**src/rtl/data_mem_access_unit.sv**
```systemverilog
// data_mem_access_unit
//
// MEM-stage load/store sequencer. Accepts one load or store from the pipeline, holds the pipeline
// while a single-beat request is outstanding on the memory port, positions store data and byte
// strobes by address offset, and right-aligns load data so the addressed byte lands at bit 0
// (sign/zero extension is done downstream). A request with no ack after TIMEOUT_CYCLES access
// cycles completes with a bus error.
//
// Optional feature macro: MISALIGN_CHECK_EN
//   defined   : misaligned LH/LHU/SH (addr[0]=1) and LW/SW (addr[1:0]!=0) skip the memory access
//               and complete with o_misaligned=1, o_rdata=0.
//   undefined : o_misaligned is always 0; halfword offset is {addr[1],0}, word offset is 0.
//
// Ports
//   clk           clock, all state on rising edge
//   i_rst_n       asynchronous active-low reset
//   i_valid       MEM-stage instruction valid
//   i_opcode      instruction opcode (load 0000011, store 0100011)
//   i_func3       access size / signedness
//   i_addr        effective byte address
//   i_wdata       store data (rs2)
//   o_stall       hold pipeline
//   o_mem_req     memory request, only while accessing
//   o_mem_addr    word-aligned address
//   o_mem_we      byte write strobes
//   o_mem_wdata   lane-replicated store data
//   i_mem_ack     memory completion
//   i_mem_rdata   memory read word, valid with ack
//   o_rdata       load word shifted so the addressed byte is at bit 0
//   o_done        one-cycle completion pulse
//   o_bus_err     one-cycle timeout flag (with o_done)
//   o_misaligned  one-cycle misalignment flag (with o_done)

module data_mem_access_unit #(
   parameter int unsigned DATA_WIDTH     = 32,
   parameter int unsigned ADDR_WIDTH     = 32,
   parameter int unsigned TIMEOUT_CYCLES = 255
) (
   input  logic                  clk,
   input  logic                  i_rst_n,
   input  logic                  i_valid,
   input  logic [6:0]            i_opcode,
   input  logic [2:0]            i_func3,
   input  logic [ADDR_WIDTH-1:0] i_addr,
   input  logic [DATA_WIDTH-1:0] i_wdata,
   output logic                  o_stall,
   output logic                  o_mem_req,
   output logic [ADDR_WIDTH-1:0] o_mem_addr,
   output logic [3:0]            o_mem_we,
   output logic [DATA_WIDTH-1:0] o_mem_wdata,
   input  logic                  i_mem_ack,
   input  logic [DATA_WIDTH-1:0] i_mem_rdata,
   output logic [DATA_WIDTH-1:0] o_rdata,
   output logic                  o_done,
   output logic                  o_bus_err,
   output logic                  o_misaligned
);

   localparam int unsigned LaneW       = DATA_WIDTH / 4;
   localparam logic [6:0]  OpLoad      = 7'b0000011;
   localparam logic [6:0]  OpStore     = 7'b0100011;
   localparam logic [7:0]  TimeoutLast = 8'(TIMEOUT_CYCLES - 1);

   typedef enum logic [1:0] {
      StIdle,
      StAccess,
      StResp
   } state_e;

   state_e                state_q, state_d;
   logic                  is_store_q, is_store_d;
   logic [1:0]            size_q, size_d;      // func3[1:0]: 00 byte, 01 half, 10 word
   logic [ADDR_WIDTH-1:0] addr_q, addr_d;
   logic [DATA_WIDTH-1:0] wdata_q, wdata_d;
   logic [DATA_WIDTH-1:0] rdata_q, rdata_d;
   logic [7:0]            cnt_q, cnt_d;
   logic                  bus_err_q, bus_err_d;
   logic                  misal_q, misal_d;

   logic                  load_ok;
   logic                  store_ok;
   logic                  accept;
   logic                  req_misal;
   logic [1:0]            eff_off;
   logic [DATA_WIDTH-1:0] rdata_shifted;
   logic [3:0]            we_pos;
   logic [DATA_WIDTH-1:0] wdata_pos;

   // ---------------------------------------------------------------------------------------------
   // Request decode
   // ---------------------------------------------------------------------------------------------
   // Legal loads: LB LH LW LBU LHU. Legal stores: SB SH SW.
   assign load_ok  = (i_opcode == OpLoad) && (i_func3 != 3'b011) && (i_func3 != 3'b110) &&
                     (i_func3 != 3'b111);
   assign store_ok = (i_opcode == OpStore) && !i_func3[2] && (i_func3[1:0] != 2'b11);

   // Gated by reset so o_stall reads 0 while reset is held.
   assign accept = i_rst_n && (state_q == StIdle) && i_valid && (load_ok || store_ok);

`ifdef MISALIGN_CHECK_EN
   assign req_misal = ((i_func3[1:0] == 2'b01) && i_addr[0]) ||
                      ((i_func3[1:0] == 2'b10) && (i_addr[1:0] != 2'b00));
`else
   assign req_misal = 1'b0;
`endif

   // ---------------------------------------------------------------------------------------------
   // Lane positioning from the registered request
   // ---------------------------------------------------------------------------------------------
   // Halfwords are forced onto an even lane pair and words onto lane 0, so an unchecked
   // misaligned access simply uses the enclosing aligned location.
   always_comb begin
      eff_off = 2'b00;
      unique case (size_q)
         2'b00:   eff_off = addr_q[1:0];
         2'b01:   eff_off = {addr_q[1], 1'b0};
         default: eff_off = 2'b00;
      endcase
   end

   always_comb begin
      we_pos    = 4'b0000;
      wdata_pos = wdata_q;
      unique case (size_q)
         2'b00: begin
            we_pos    = 4'b0001 << eff_off;
            wdata_pos = {4{wdata_q[LaneW-1:0]}};
         end
         2'b01: begin
            we_pos    = 4'b0011 << eff_off;
            wdata_pos = {2{wdata_q[2*LaneW-1:0]}};
         end
         default: begin
            we_pos    = 4'b1111;
            wdata_pos = wdata_q;
         end
      endcase
   end

   // Zero-filled right shift; the addressed byte lands at bit 0.
   assign rdata_shifted = i_mem_rdata >> (LaneW * 32'(eff_off));

   // ---------------------------------------------------------------------------------------------
   // Next-state logic
   // ---------------------------------------------------------------------------------------------
   always_comb begin
      state_d    = state_q;
      is_store_d = is_store_q;
      size_d     = size_q;
      addr_d     = addr_q;
      wdata_d    = wdata_q;
      rdata_d    = rdata_q;
      cnt_d      = cnt_q;
      bus_err_d  = bus_err_q;
      misal_d    = misal_q;

      unique case (state_q)
         StIdle: begin
            if (accept) begin
               is_store_d = store_ok;
               size_d     = i_func3[1:0];
               addr_d     = i_addr;
               wdata_d    = i_wdata;
               cnt_d      = 8'd0;
               bus_err_d  = 1'b0;
               misal_d    = req_misal;
               if (req_misal) begin
                  rdata_d = '0;
                  state_d = StResp;
               end else begin
                  state_d = StAccess;
               end
            end
         end

         StAccess: begin
            // Ack is checked first so an ack on the final allowed cycle still completes normally.
            if (i_mem_ack) begin
               if (!is_store_q) begin
                  rdata_d = rdata_shifted;
               end
               state_d = StResp;
            end else if (cnt_q == TimeoutLast) begin
               rdata_d   = '0;
               bus_err_d = 1'b1;
               state_d   = StResp;
            end else begin
               cnt_d = cnt_q + 8'd1;
            end
         end

         StResp: begin
            // No acceptance here: the completed instruction is still on the inputs and leaves
            // at the end of this cycle.
            cnt_d   = 8'd0;
            state_d = StIdle;
         end

         default: begin
            state_d = StIdle;
         end
      endcase
   end

   // ---------------------------------------------------------------------------------------------
   // State registers
   // ---------------------------------------------------------------------------------------------
   always_ff @(posedge clk or negedge i_rst_n) begin
      if (!i_rst_n) begin
         state_q    <= StIdle;
         is_store_q <= 1'b0;
         size_q     <= 2'b00;
         addr_q     <= '0;
         wdata_q    <= '0;
         rdata_q    <= '0;
         cnt_q      <= 8'd0;
         bus_err_q  <= 1'b0;
         misal_q    <= 1'b0;
      end else begin
         state_q    <= state_d;
         is_store_q <= is_store_d;
         size_q     <= size_d;
         addr_q     <= addr_d;
         wdata_q    <= wdata_d;
         rdata_q    <= rdata_d;
         cnt_q      <= cnt_d;
         bus_err_q  <= bus_err_d;
         misal_q    <= misal_d;
      end
   end

   // ---------------------------------------------------------------------------------------------
   // Outputs
   // ---------------------------------------------------------------------------------------------
   // Memory-port outputs are gated by the access state so they read 0 whenever no request is
   // outstanding, including the instant reset asserts.
   always_comb begin
      o_stall      = accept || (state_q == StAccess);
      o_mem_req    = (state_q == StAccess);
      o_mem_addr   = '0;
      o_mem_we     = 4'b0000;
      o_mem_wdata  = '0;
      if (state_q == StAccess) begin
         o_mem_addr  = {addr_q[ADDR_WIDTH-1:2], 2'b00};
         o_mem_we    = is_store_q ? we_pos : 4'b0000;
         o_mem_wdata = wdata_pos;
      end
      o_rdata      = rdata_q;
      o_done       = (state_q == StResp);
      o_bus_err    = (state_q == StResp) && bus_err_q;
      o_misaligned = (state_q == StResp) && misal_q;
   end

endmodule

```
**config.mk**
```make
export PLATFORM = asap7
export DESIGN_NAME = data_mem_access_unit
export DESIGN_NICKNAME = d
export VERILOG_FILES = /design/src/rtl/data_mem_access_unit.sv
export SDC_FILE = /design/constraint.sdc
export NUM_CORES = 1
export LEC_CHECK = 0
export BUFFER_PORTS_ARGS = -buffer_cell BUFx4_ASAP7_75t_R
export CAP_MARGIN = 25
export CORE_MARGIN = 1
export CORE_UTILIZATION = 48
export CORNER = TC
export DETAILED_ROUTE_END_ITERATION = 10
export GPL_TIMING_DRIVEN = 0
export PLACE_DENSITY = 0.8
export SETUP_SLACK_MARGIN = 5.0
export SYNTH_ARGS = -nofsm -noshare
export SYNTH_HDL_FRONTEND = slang
export SYNTH_SLANG_ARGS = --single-unit
```
**constraint.sdc**
```tcl
# times in ps, capacitances in fF
create_clock -name clk -period 275 [get_ports clk]
set_input_delay 27.5 -clock clk [delete_from_list [all_inputs] [get_ports clk]]
set_output_delay 27.5 -clock clk [all_outputs]
set_load 2 [all_outputs]
```
# Word-level counts from Yosys, hierarchy flattened
# Cells that the tools add are included.
op_classes:
  addsub: 1
  eq_ne: 16
  n_reduce_logical: 22
  n_shift: 3
  muxes: 22
op_table:
  columns: ["op", "count"]
  rows:
  - ["$mux W32", 5]
  - ["$pmux W32 S2", 1]
  - ["$shr A32 B5 Y32", 1]
  - ["$mux W8", 3]
  - ["$pmux W8 S3", 1]
  - ["$ne A2 B2 Y1 const B", 5]
  - ["$logic_and A1 B1 Y1", 9]
  - ["$add A8 B1 Y8 const B", 1]
  - ["$eq A8 B8 Y1 const B", 1]
  - ["$mux W4", 2]
  - ["$pmux W2 S2", 2]
  - ["$pmux W4 S2", 1]
  - ["$reduce_and A4 Y1", 2]
  - ["$eq A7 B2 Y1 const B", 1]
  - ["$eq A7 B6 Y1 const B", 1]
  - ["$mux W2", 3]
  - ["$ne A3 B3 Y1 const B", 2]
  - ["$eq A2 B1 Y1 const B", 2]
  - ["$logic_not A2 Y1", 2]
  - ["$reduce_and A2 Y1", 2]
  - ["$reduce_bool A2 Y1", 2]
  - ["$shl A1 B2 Y4 const A", 1]
  - ["$shl A2 B2 Y4 const A", 1]
  - ["$mux W1", 3]
  - ["other kinds (9)", 10]
totals:
  regBits: 110
  output_inout_bits: 105
  wordCells: 72
  input_bits: 110

# Depth between registers and ports, before layout
# Gate-level depths: netlist of the first run.
depth:
  depth_word: 8
  depth_mapped: 8
  ltp_nobuf: 6

# Least setup slack after synthesis of the first run
# Ideal clock, no wire load.
synth_path:
  kind: "flip-flop to flip-flop"
  from: "register cnt_q[4]"
  to: "register rdata_q[21] (netlist: o_rdata[21])"
  arrival_time_ps: 276.1
  stages_incl_launch_ff: 8
  required_ps: 256.2
  n_path_buf: 2
  path_slack_ps: -19.9
  period_less_slack_ps: 294.9
  setup_ps: 18.8
  path_cell_list: "DFFASRHQNx1 > BUFx6f > OR4x1 > OR5x1 > AOI21x1 > BUFx6f > AND4x1 > AO21x2"
synth_between:
  elab_chain_cells: 3
synth_lines:
  columns: ["item", "line", "source"]
  rows:
  - ["from (decl)", "76", "logic [7:0] cnt_q, cnt_d;"]
  - ["from (signal assigned)", "226", "cnt_q <= cnt_d;"]
  - ["$eq A8 B8 Y1", "183", "end else if (cnt_q == TimeoutLast) begin"]
  - ["$reduce_bool A2 Y1 (no line)", null, null]
  - ["$reduce_and A3 Y1 (no line)", null, null]
  - ["to (signal assigned)", "225", "rdata_q <= rdata_d;"]
  - ["to (decl)", "75", "logic [DATA_WIDTH-1:0] rdata_q, rdata_d;"]
# Every way passes these cells.
# A chain may end at the register's enable or synchronous reset.

# Worst setup path in the final report of the first run
layout_path:
  from: "register state_q[1]"
  to: "output port o_mem_addr[6]"
layout_between:
  elab_chain_cells: 2
layout_lines:
  columns: ["item", "line", "source"]
  rows:
  - ["from (decl)", "70", "state_e state_q, state_d;"]
  - ["from (signal assigned)", "210", "state_q <= StIdle;"]
  - ["from (signal assigned)", "220", "state_q <= state_d;"]
  - ["$eq A2 B1 Y1", "243", "if (state_q == StAccess) begin"]
  - ["$mux W32", "243", null]
  - ["to (decl)", "48", "output logic [ADDR_WIDTH-1:0] o_mem_addr,"]
# Every way passes these cells.

==> results.md, run 1 <==
* Status: finished with violations
* Violated checks: negative setup slack
* Wl on M2 at 874 um
* Post-Syn Area at around 90 um2
* Slowest cell on crit path: DFFASRHQNx1
* Period utilization at 1.15
* Vias in the first global route at between 8000 and 9000
* GR Util All Layers at 0.136
* Power per cell area at about 5800 nW/um2
* Routed wl M3 at 1440 um
* Worst reg-to-reg setup slack at -28 ps
* Crit path largest cell delay at ~75 ps
* TritonCTS Sinks at between 100 and 150
* CTS tree: done
* R2R cell count at 6
* Synth Instances at 656
* CP max FO at 10
* Cells along the critical path: BUFx6f, NAND2x2, BUFx6f, BUFx6f, NOR2x1, BUFx4
* Placed instance area at between 100 and 150 um2
* Ratio of cells with drive above 1 in the final layout at 0.503
* Drt initial violations at 306
* Clock transition at the registers of the reported paths at 34 ps
* Full die area at 247 um2
* CTS max path bufs at 2
* Seq/Total Area, Yosys at 0.461
* Distinct cells, synth at 33
* CTS Buf Count at 9
* Final worst slack at -41.8 ps
* RSZ-0062 raised after global routing: true
* Post-Layout Inst Area at around 140 um2
* GR Overflow Total at 0
* Leakage power total at between 150 and 200 nW
* Min-Delay Path Depth at 3
* Critical Path Most Common Cell: BUFx6f
* Hold Vio Cnt, Final at 0
* GPL Wtd Cong at 0.643
* Worst endpoint data arrival time at about 290 ps
* Post-Syn Area per Cell at 0.138 um2
* Die width at between 15 and 20 um
* Hold path start: i_func3[0]
* Place WS at -131 ps
* Worst setup EP type: output port
* Ys Warns at 1
* Top cell family by delay on the critical path: buffers and inverters
* DR vias/cell at approximately 6.9
* I/O pin count at 215
* Pwr Total at 0.000817 W
* Root Buffer Master: BUFx4
* DRT antenna net count at 0
* Final nets at ~1300
* Worst rel slew slack at 0.276
* Slew Limit Fails at 0
* Global-route wire length before repair at 4280 um
* FF+latch count, synth at 110
* Post-route DRC at 0
* Worst Clk Skew at 5.28 ps
* Core area at 184 um2
* Hpwl dp at 1900 um
* Fmax at about 3200 MHz
* Area Overhead vs Synth at 57.0%
* Routed via count at 8777
* Synth Flop Type: DFFASRHQNx1
* Ys async rst share at 1.00
* Die Span Y at 15.7 um
* First drt pass iteration count at 4
* Reg2Reg Capture Point: o_rdata[20]
* Clock Latency Late Sink at 68 ps
* Startpoint types: flop
* Final setup vio count at just under 100
* Worst slew pin tran at 232 ps
* Hold Slack at 5.11 ps
* IO Port Bufs at 211
* Worst path bufs/invs at 4
* Routed len/inst at 2.27 um
* Crit Path Category: flop to output port
* Worst hold path class: input port to flop
* Reg2Reg Launch Point: cnt_q[6]
* DRT Wirelength at 2880 um
* Starting Density at 0.490
* Tmin final at 317 ps
* Largest net degree at the start of global routing at 111
* Worst Path Required at between 200 and 250 ps
* Worst Hold Endpoint: size_q[0]
* WL M4 at about 450 um
* Worst VDD drop at 2.62 mV
* # diodes at 0
* FP Rows at 50
* H-tree Lvls at 3
* Max-cap violations at 0
[stage by stage]
stage	instances	util	TNS (ps)
after floorplan	767	-	-122
after global placement	1078	0.649	-9754
after detailed placement	1078	0.649	-10514
after CTS	1240	0.749	-2104
after global routing	1268	0.770	-3331
final	1268	0.770	-2529
[worst max-delay path by stage]
stage | cells after the start | start | slack [ps] | endpoint
detailed placement | 7 | i_rst_n | -131 | cnt_q[4]
floorplan | 6 | cnt_q[5] | -17 | o_rdata[21]
finish | 6 | state_q[1] | -42 | o_mem_addr[6]
CTS | 7 | size_q[1] | -36 | o_mem_wdata[10]
global route | 6 | state_q[1] | -51 | o_mem_addr[6]
global placement | 7 | i_rst_n | -124 | cnt_q[4]
[worst min-delay path, delay by kind of cell]
family	cells	cell delay, ps
AOI/OAI and AO/OA	1	23
buffers and inverters	2	41
[cells in the final DEF (no fill, tap or decap), types with 2 or more instances in the layout]
cell | netlist | routed
AND3x1 | 21 | 20
AO221x1 | 16 | 16
OA211x2 | 27 | 27
INVx2 | 1 | 3
NAND2x2 | 2 | 6
NOR2x2 | 0 | 2
AOI22x1 | 3 | 3
OA21x2 | 50 | 50
BUFx4f | 1 | 16
TIEHIx1 | 1 | 110
BUFx6f | 2 | 72
AO32x1 | 16 | 16
NOR2x1 | 46 | 44
NAND2x1 | 70 | 66
OAI21x1 | 3 | 3
BUFx4 | 0 | 175
BUFx2 | 47 | 134
AO21x1 | 71 | 70
BUFx8 | 0 | 4
BUFx3 | 6 | 44
TIELOx1 | 1 | 3
AND4x1 | 37 | 37
BUFx12f | 0 | 7
AO21x2 | 2 | 3
DFFASRHQNx1 | 110 | 110
OR3x1 | 5 | 5
INVx4 | 0 | 3
INVx5 | 0 | 2
AOI21x1 | 6 | 6
OR4x1 | 2 | 2
INVx1 | 69 | 65
AOI211x1 | 2 | 2
OR2x2 | 12 | 11
AND2x2 | 21 | 20
[repair_timing]
item	in CTS	in global routing
gates cloned	7	4
hold endpoints to repair	185	7
pin swaps	31	29
endpoints found under the setup margin	169	137
hold buffers	111	7
setup buffers	30	20
[cells in the mapped netlist (all sizes together) (6+ instances only)]
master,count,area (um2)
DFFASRHQN,110,41.7
AO21,73,6.42
NAND2,72,6.42
INV,70,3.08
BUF,56,4.36
OA21,50,5.10
NOR2,46,4.02
AND4,37,3.78
OA211,27,3.15
AND2,21,1.84
AND3,21,1.84
AO221,16,2.33
AO32,16,1.87
OR2,12,1.05
AOI21,6,0.700
[logic make-up after synthesis]
| logic type | count (synthesis) | share of synthesized area |
|---|---|---|
| AOI/OAI and AO/OA | 196 | 0.229 |
| xor gates and xnor gates | 2 | 0.00355 |
| and+or+nand+nor | 220 | 0.223 |
| buffers and inverters | 126 | 0.0823 |
| other | 2 | 0.000968 |
| DFF | 110 | 0.461 |
[report_power, final]
group	total, W	switching (W)	leakage [nW]	internal [W]
combinational	0.000192	0.0000852	135	0.000107
clock	0.000262	0.000167	2.16	0.0000953
sequential	0.000363	0.0000144	18.4	0.000348
[per-layer routing]
metal	track usage	vias up	part of all wire
M1	-	3147	-
M2	0.295	4665	0.30
M3	0.279	831	0.50
M4	0.0559	132	0.16
M5	0.0382	2	0.039
M6	0	0	0.00035
M7	0	-	0
[final cells by class]
cell class	count	area [um2]
Buffer	53	6.34
Clock buffer	11	1.27
Clock inverter	5	0.714
Fill cell	835	42.5
Inverter	70	3.19
Multi-Input combinational cell	418	42.1
Sequential cell	110	41.7
Tap cell	100	2.92
Tie cell	113	4.94
Timing Repair Buffer	388	38.8
[flip-flops by register name, summed over array words and instances (netlist names)]
signal      count
o_rdata        32
cnt_q           8
bus_err_q       1
is_store_q      1
wdata_q        32
addr_q         32
size_q          2
state_q         2
No activity file was read; power rests on OpenSTA's default activity.
==> inputs of run 2 (changes only) <==
--- a/config.mk
+++ b/config.mk
@@ -12,7 +12,7 @@
 export CORNER = TC
 export DETAILED_ROUTE_END_ITERATION = 10
 export GPL_TIMING_DRIVEN = 0
-export PLACE_DENSITY = 0.8
+export PLACE_DENSITY = 0.84
 export SETUP_SLACK_MARGIN = 5.0
 export SYNTH_ARGS = -nofsm -noshare
 export SYNTH_HDL_FRONTEND = slang
==> constraint.sdc (replaced) <==
# times in ps, capacitances in fF
create_clock -name clk -period 275 [get_ports clk]
set_input_delay 27.5 -clock clk [delete_from_list [all_inputs] [get_ports clk]]
set_output_delay 27.5 -clock clk [all_outputs]
set_load 0.5 [all_outputs]
==> results.md, run 2 (synthesis gave the netlist of run 1 again) <==
* Die Span Y at about 16 um
* Period utilization at 1.15
* Wl on M2 at 901 um
* Worst rel slew slack at -0.0769
* Worst Path Required at 248 ps
* Routed wl M3 at approximately 1500 um
* CTS max path bufs at 2
* CP max FO at 7
* IO Port Bufs at 211
* Slowest cell on crit path: DFFASRHQNx1
* Most common cell after layout, fill and taps aside: BUFx4
* Placed instance area at 120 um2
* Routed via count at 9107
* Critical Path Most Common Cell: BUFx6f
* Power per cell area at between 5000 and 6000 nW/um2
* Worst setup EP type: output port
* Vias in the first global route at 7903
* Commonest cells after routing, fill and taps aside: BUFx4 (181), BUFx2 (134), DFFASRHQNx1 (110), TIEHIx1 (110), BUFx6f (73)
* Final cell count without fillers at 1275
* P_sw at 0.000268 W
* Worst endpoint data arrival time at a little under 300 ps
* Global-route wire length before repair at 4170 um
* Ratio of cells with drive above 1 in the final layout at 0.516
* Fmax at 3160 MHz
* Root Buffer Master: BUFx4
* TritonCTS Sinks at 110
* WL M4 at between 500 and 600 um
* Startpoint types: flop
* Die width at 15.7 um
* # diodes at 0
* Hold Vio Cnt, Final at 0
* Hpwl dp at roughly 1900 um
* I/O pin count at 215
* Uppermost routed layer: M7
* Logic pwr share at 0.228
* FP Rows at 50
* Leakage power total at 160 nW
* Crit path largest cell delay at 73 ps
* Drt initial violations at 329
* Slew Limit Fails at 27
* Worst hold path class: input port to flop
* Cells along the critical path: BUFx6f, NAND2x2, BUFx6f, NOR2x2, OA211x2, BUFx6f
* CTS tree: done
* Clock Latency Late Sink at 69 ps
* Area Overhead vs Synth at 59.3%
* Worst Clk Skew at 5.66 ps
* Max-cap violations at 0
* Post-Layout Inst Area at 144 um2
* Final worst slack at -41.6 ps
* Cell count after placement at 1078
* GR Overflow Total at 0
* CTS Buf Count at 9
* GPL Wtd Cong at about 0.63
* Largest net degree at the start of global routing at 111
* Violated checks: max-slew violations, negative setup slack
* Worst VDD drop at 2.75 mV
* DRT antenna net count at 0
* Starting Density at 0.490
* Final nets at 1280
* DR vias/cell at between 7 and 8
* Clock power share at 0.344
* Cell Int Power at between 0.0005 and 0.0006 W
* Sw Share at 0.316
* H-tree Lvls at 3
* RSZ-0062 raised after global routing: true
* Routed len/inst at ~2.4 um
* Core area at 184 um2
* DRT Wirelength at roughly 3000 um
* Tmin final at 317 ps
* Full die area at 247 um2
* Post-route DRC at 0
* GR Util All Layers at 0.133
* Flop pwr share at 0.428
* Crit Path Category: flop to output port
* First drt pass iteration count at 4
* Fill cell count at 753
* Worst slew pin tran at 345 ps
* Final setup vio count at 110
* Status: finished with violations
* Clock transition at the registers of the reported paths at 33 ps
## run 2: cell count changes in the layout (fill, tap and decap cells not counted), sizes merged
cell	previous run	this run
CKINVDC	1	2
INV	74	71
BUF	452	461
## run 2: final timing paths
kind,slack (ps),startpoint,depth (start not counted),endpoint
setup / recovery,-42,state_q[1],6,o_mem_we[2]
hold / removal,4,i_func3[0],3,size_q[0]
setup reg to reg,-20,cnt_q[2],6,o_rdata[6]
hold reg to reg,60,cnt_q[7],1,cnt_q[7]
max in group asynchronous,146,i_rst_n,4,wdata_q[0]
min in group asynchronous,12,i_rst_n,4,wdata_q[13]
## run 2: layout make-up
type	instances	area [um2]	share of cell area
Clock inverter	3	0.773	0.00537
Sequential cell	110	41.7	0.290
Inverter	70	3.22	0.0224
Timing Repair Buffer	395	39.3	0.273
Tie cell	113	4.94	0.0343
Tap cell	100	2.92	0.0203
Buffer	53	6.79	0.0472
Multi-Input combinational cell	418	42.6	0.296
Clock buffer	13	1.71	0.0118
## run 2: through the flow
step | hold WS [ps] | total power [W] | setup slack, ps | setup TNS (ps) | utilization
floorplan | 6.34 | 0.000455 | -17.4 | -121 | -
global placement | 60.8 | 0.000519 | -127 | -9833 | 0.649
detailed placement | 61.9 | 0.000520 | -131 | -10250 | 0.649
CTS | 0.0945 | 0.000832 | -38.8 | -2183 | 0.739
global route | 0.127 | 0.000870 | -49.4 | -3269 | 0.781
finish | 4.43 | 0.000851 | -41.6 | -2499 | 0.781
## run 2: layer usage
layer  track usage  up-vias
M1               -     3161
M2           0.295     4828
M3           0.272      998
M4          0.0522      116
M5          0.0345        2
M6               0        2
M7               0        -
## run 2: power groups by stage
stage	Sequential [W]	Combinational (W)	Clock (W)
2_1_floorplan	0.000373	0.0000811	0
3_3_place_gp	0.000375	0.000143	0
3_5_place_dp	0.000376	0.000145	0
4_1_cts	0.000363	0.000178	0.000291
5_1_grt	0.000365	0.000201	0.000304
6_report	0.000364	0.000194	0.000293
## run 2: timing repair
item                       4_1_cts  5_1_grt
setup buffers                   33       22
pin swaps                       24       30
cloned                           3        9
hold buffers                    91       27
hold endpoints to repair       185       40
setup endpoints to repair      167      146
## run 2: critical path: cells and delay by family, from the launching register on
| family | cells | cell delay, ps |
|---|---|---|
| buffers and inverters | 3 | 69 |
| AO/OA/AOI/OAI | 1 | 45 |
| flip-flops | 1 | 73 |
| AND/OR/NAND/NOR | 2 | 31 |
==> inputs of run 3 (changes only) <==
==> constraint.sdc (replaced) <==
# times in ps, capacitances in fF
create_clock -name clk -period 275 [get_ports clk]
set_input_delay 55 -clock clk [delete_from_list [all_inputs] [get_ports clk]]
set_output_delay 55 -clock clk [all_outputs]
set_load 0.5 [all_outputs]
==> results.md, run 3 (synthesis gave the netlist of run 1 again) <==
* Status: finished with violations
* Violated checks: negative setup slack
* Worst setup EP type: output port
* TritonCTS Sinks at 110
* Slew Limit Fails at 0
* Worst Clk Skew at 5.73 ps
* DRT Wirelength at 2620 um
* Die Span Y at 15.7 um
* Largest net degree at the start of global routing at 111
* Logic pwr share at 0.211
* Final nets at 1159
* Period utilization at 1.25
* Worst Path Required at 220 ps
* Full die area at about 250 um2
* Global-route wire length before repair at 3950 um
* Fmax at 2910 MHz
* Startpoint types: flop
* Post-Layout Inst Area at 132 um2
* Post-route DRC at 0
* Top cell family by delay on the critical path: buffers and inverters
* Max-cap violations at 0
* Die width at roughly 16 um
* Clock power share at 0.324
* Area Overhead vs Synth at 46.4%
* Worst path bufs/invs at 4
* Ratio of cells with drive above 1 in the final layout at 0.452
* I/O pin count at 215
* Leakage power total at 144 nW
* CP max FO at 6
* First drt pass iteration count at 4
* Hold Vio Cnt, Final at 0
* Placed instance area at 120 um2
* FP Rows at 50
* Worst slew pin tran at 200 ps
* GR Util All Layers at 0.126
* # diodes at 0
* Final Core Density at 0.717
* Worst endpoint data arrival time at 289 ps
* Flop pwr share at 0.465
* Sw Share at 0.329
* Place WS at -181 ps
* GPL Wtd Cong at ~0.6
* Tmin final at 344 ps
* Cells along the critical path: BUFx6f, NAND2x2, INVx4, BUFx3, OA211x2, BUFx4
* Crit path largest cell delay at 72 ps
* Root Buffer Master: BUFx4
* Most common cell after layout, fill and taps aside: BUFx4
* Commonest cells after routing, fill and taps aside: BUFx4 (182), DFFASRHQNx1 (110), TIEHIx1 (110), AO21x1 (70), INVx1 (65)
* Worst hold path class: input port to async pin
* H-tree Lvls at 3
* CTS tree: done
* RSZ-0062 raised after global routing: true
* P_sw at roughly 0.00026 W
* CTS Buf Count at 9
* Final worst slack at -68.6 ps
* Slowest cell on crit path: DFFASRHQNx1
* Cell Int Power at 0.000524 W
* Routed via count at 8199
* Final setup vio count at 86
* GR Overflow Total at 0
* Clock transition at the registers of the reported paths at 33 ps
* IO Port Bufs at 211
* Starting Density at 0.490
* CTS max path bufs at 2
* DR vias/cell at 7.10
* Worst rel slew slack at 0.374
* Vias in the first global route at 7396
* Clock Latency Late Sink at 69 ps
* Routed len/inst at 2.27 um
* Crit Path Category: flop to output port
* Worst VDD drop at 2.81 mV
* Core area at 184 um2
* Drt initial violations at 263
* Hpwl dp at between 1500 and 2000 um
* DRT antenna net count at 0
* Power per cell area at 5900 nW/um2
==> run 3: worst reg2reg max path, stage delays in order (launching register included) <==
cell         delay [ps]
DFFASRHQNx1          80
OR2x2                31
OR5x1                56
AOI21x1              29
BUFx3                28
AND4x1               31
AO21x1               19
==> run 3: path summary, 6_finish.rpt <==
| check | start | end | slack, ps | cells after the start |
|---|---|---|---|---|
| max in group asynchronous | i_rst_n | o_rdata[21] | 202 | 2 |
| hold reg to reg | cnt_q[7] | cnt_q[7] | 61 | 1 |
| min in group clk | i_wdata[24] | wdata_q[24] | 10 | 2 |
| setup reg to reg | cnt_q[2] | o_rdata[23] | -15 | 6 |
| hold / removal | i_rst_n | wdata_q[13] | 3 | 2 |
| setup / recovery | state_q[1] | o_mem_wdata[31] | -69 | 6 |
==> run 3: layout make-up <==
cell class / count / area, um2
plain buffers: 53 / 5.99
clock buffers: 10 / 1.12
clock inverters: 6 / 0.539
fillers: 890 / 52.1
inverters: 70 / 3.22
multi-input cells: 418 / 42.1
flip-flops and latches: 110 / 41.7
well taps: 100 / 2.92
tie cells: 113 / 4.94
repair buffers: 274 / 29.8
==> run 3: power by group through the flow <==
stage	Clock, W	Sequential, W	Combinational, W
floorplan	0	0.000373	0.0000812
global placement	0	0.000375	0.000144
detailed placement	0	0.000376	0.000145
CTS	0.000254	0.000362	0.000160
global route	0.000266	0.000364	0.000172
finish	0.000253	0.000363	0.000165
==> run 3: through the flow <==
step                hold slack (ps)  TNS [ps]  power (W)  instances
floorplan                      33.8      -122   0.000455        767
finish                         3.31     -4051   0.000781       1154
detailed placement             62.1    -12326   0.000521       1078
global placement               61.2    -11842   0.000519       1078
global route                   5.51     -4747   0.000801       1154
CTS                            9.23     -4562   0.000776       1145
==> run 3: layer usage <==
metal  up-vias  wire [um]  global-route usage
M2        4393        807               0.277
M1        2919          -                   -
M5           0        122              0.0448
M3         761       1230               0.244
M7           -          0                   0
M4         126        459              0.0589
M6           0          0                   0
==> run 3: what timing repair did <==
| action | CTS | global route |
|---|---|---|
| hold buffers | 1 | 0 |
| gates cloned | 6 | 1 |
| pin swaps | 26 | 21 |
| endpoints found under the setup margin | 175 | 140 |
| endpoints found under the hold margin | 110 | 0 |
| setup buffers | 45 | 12 |
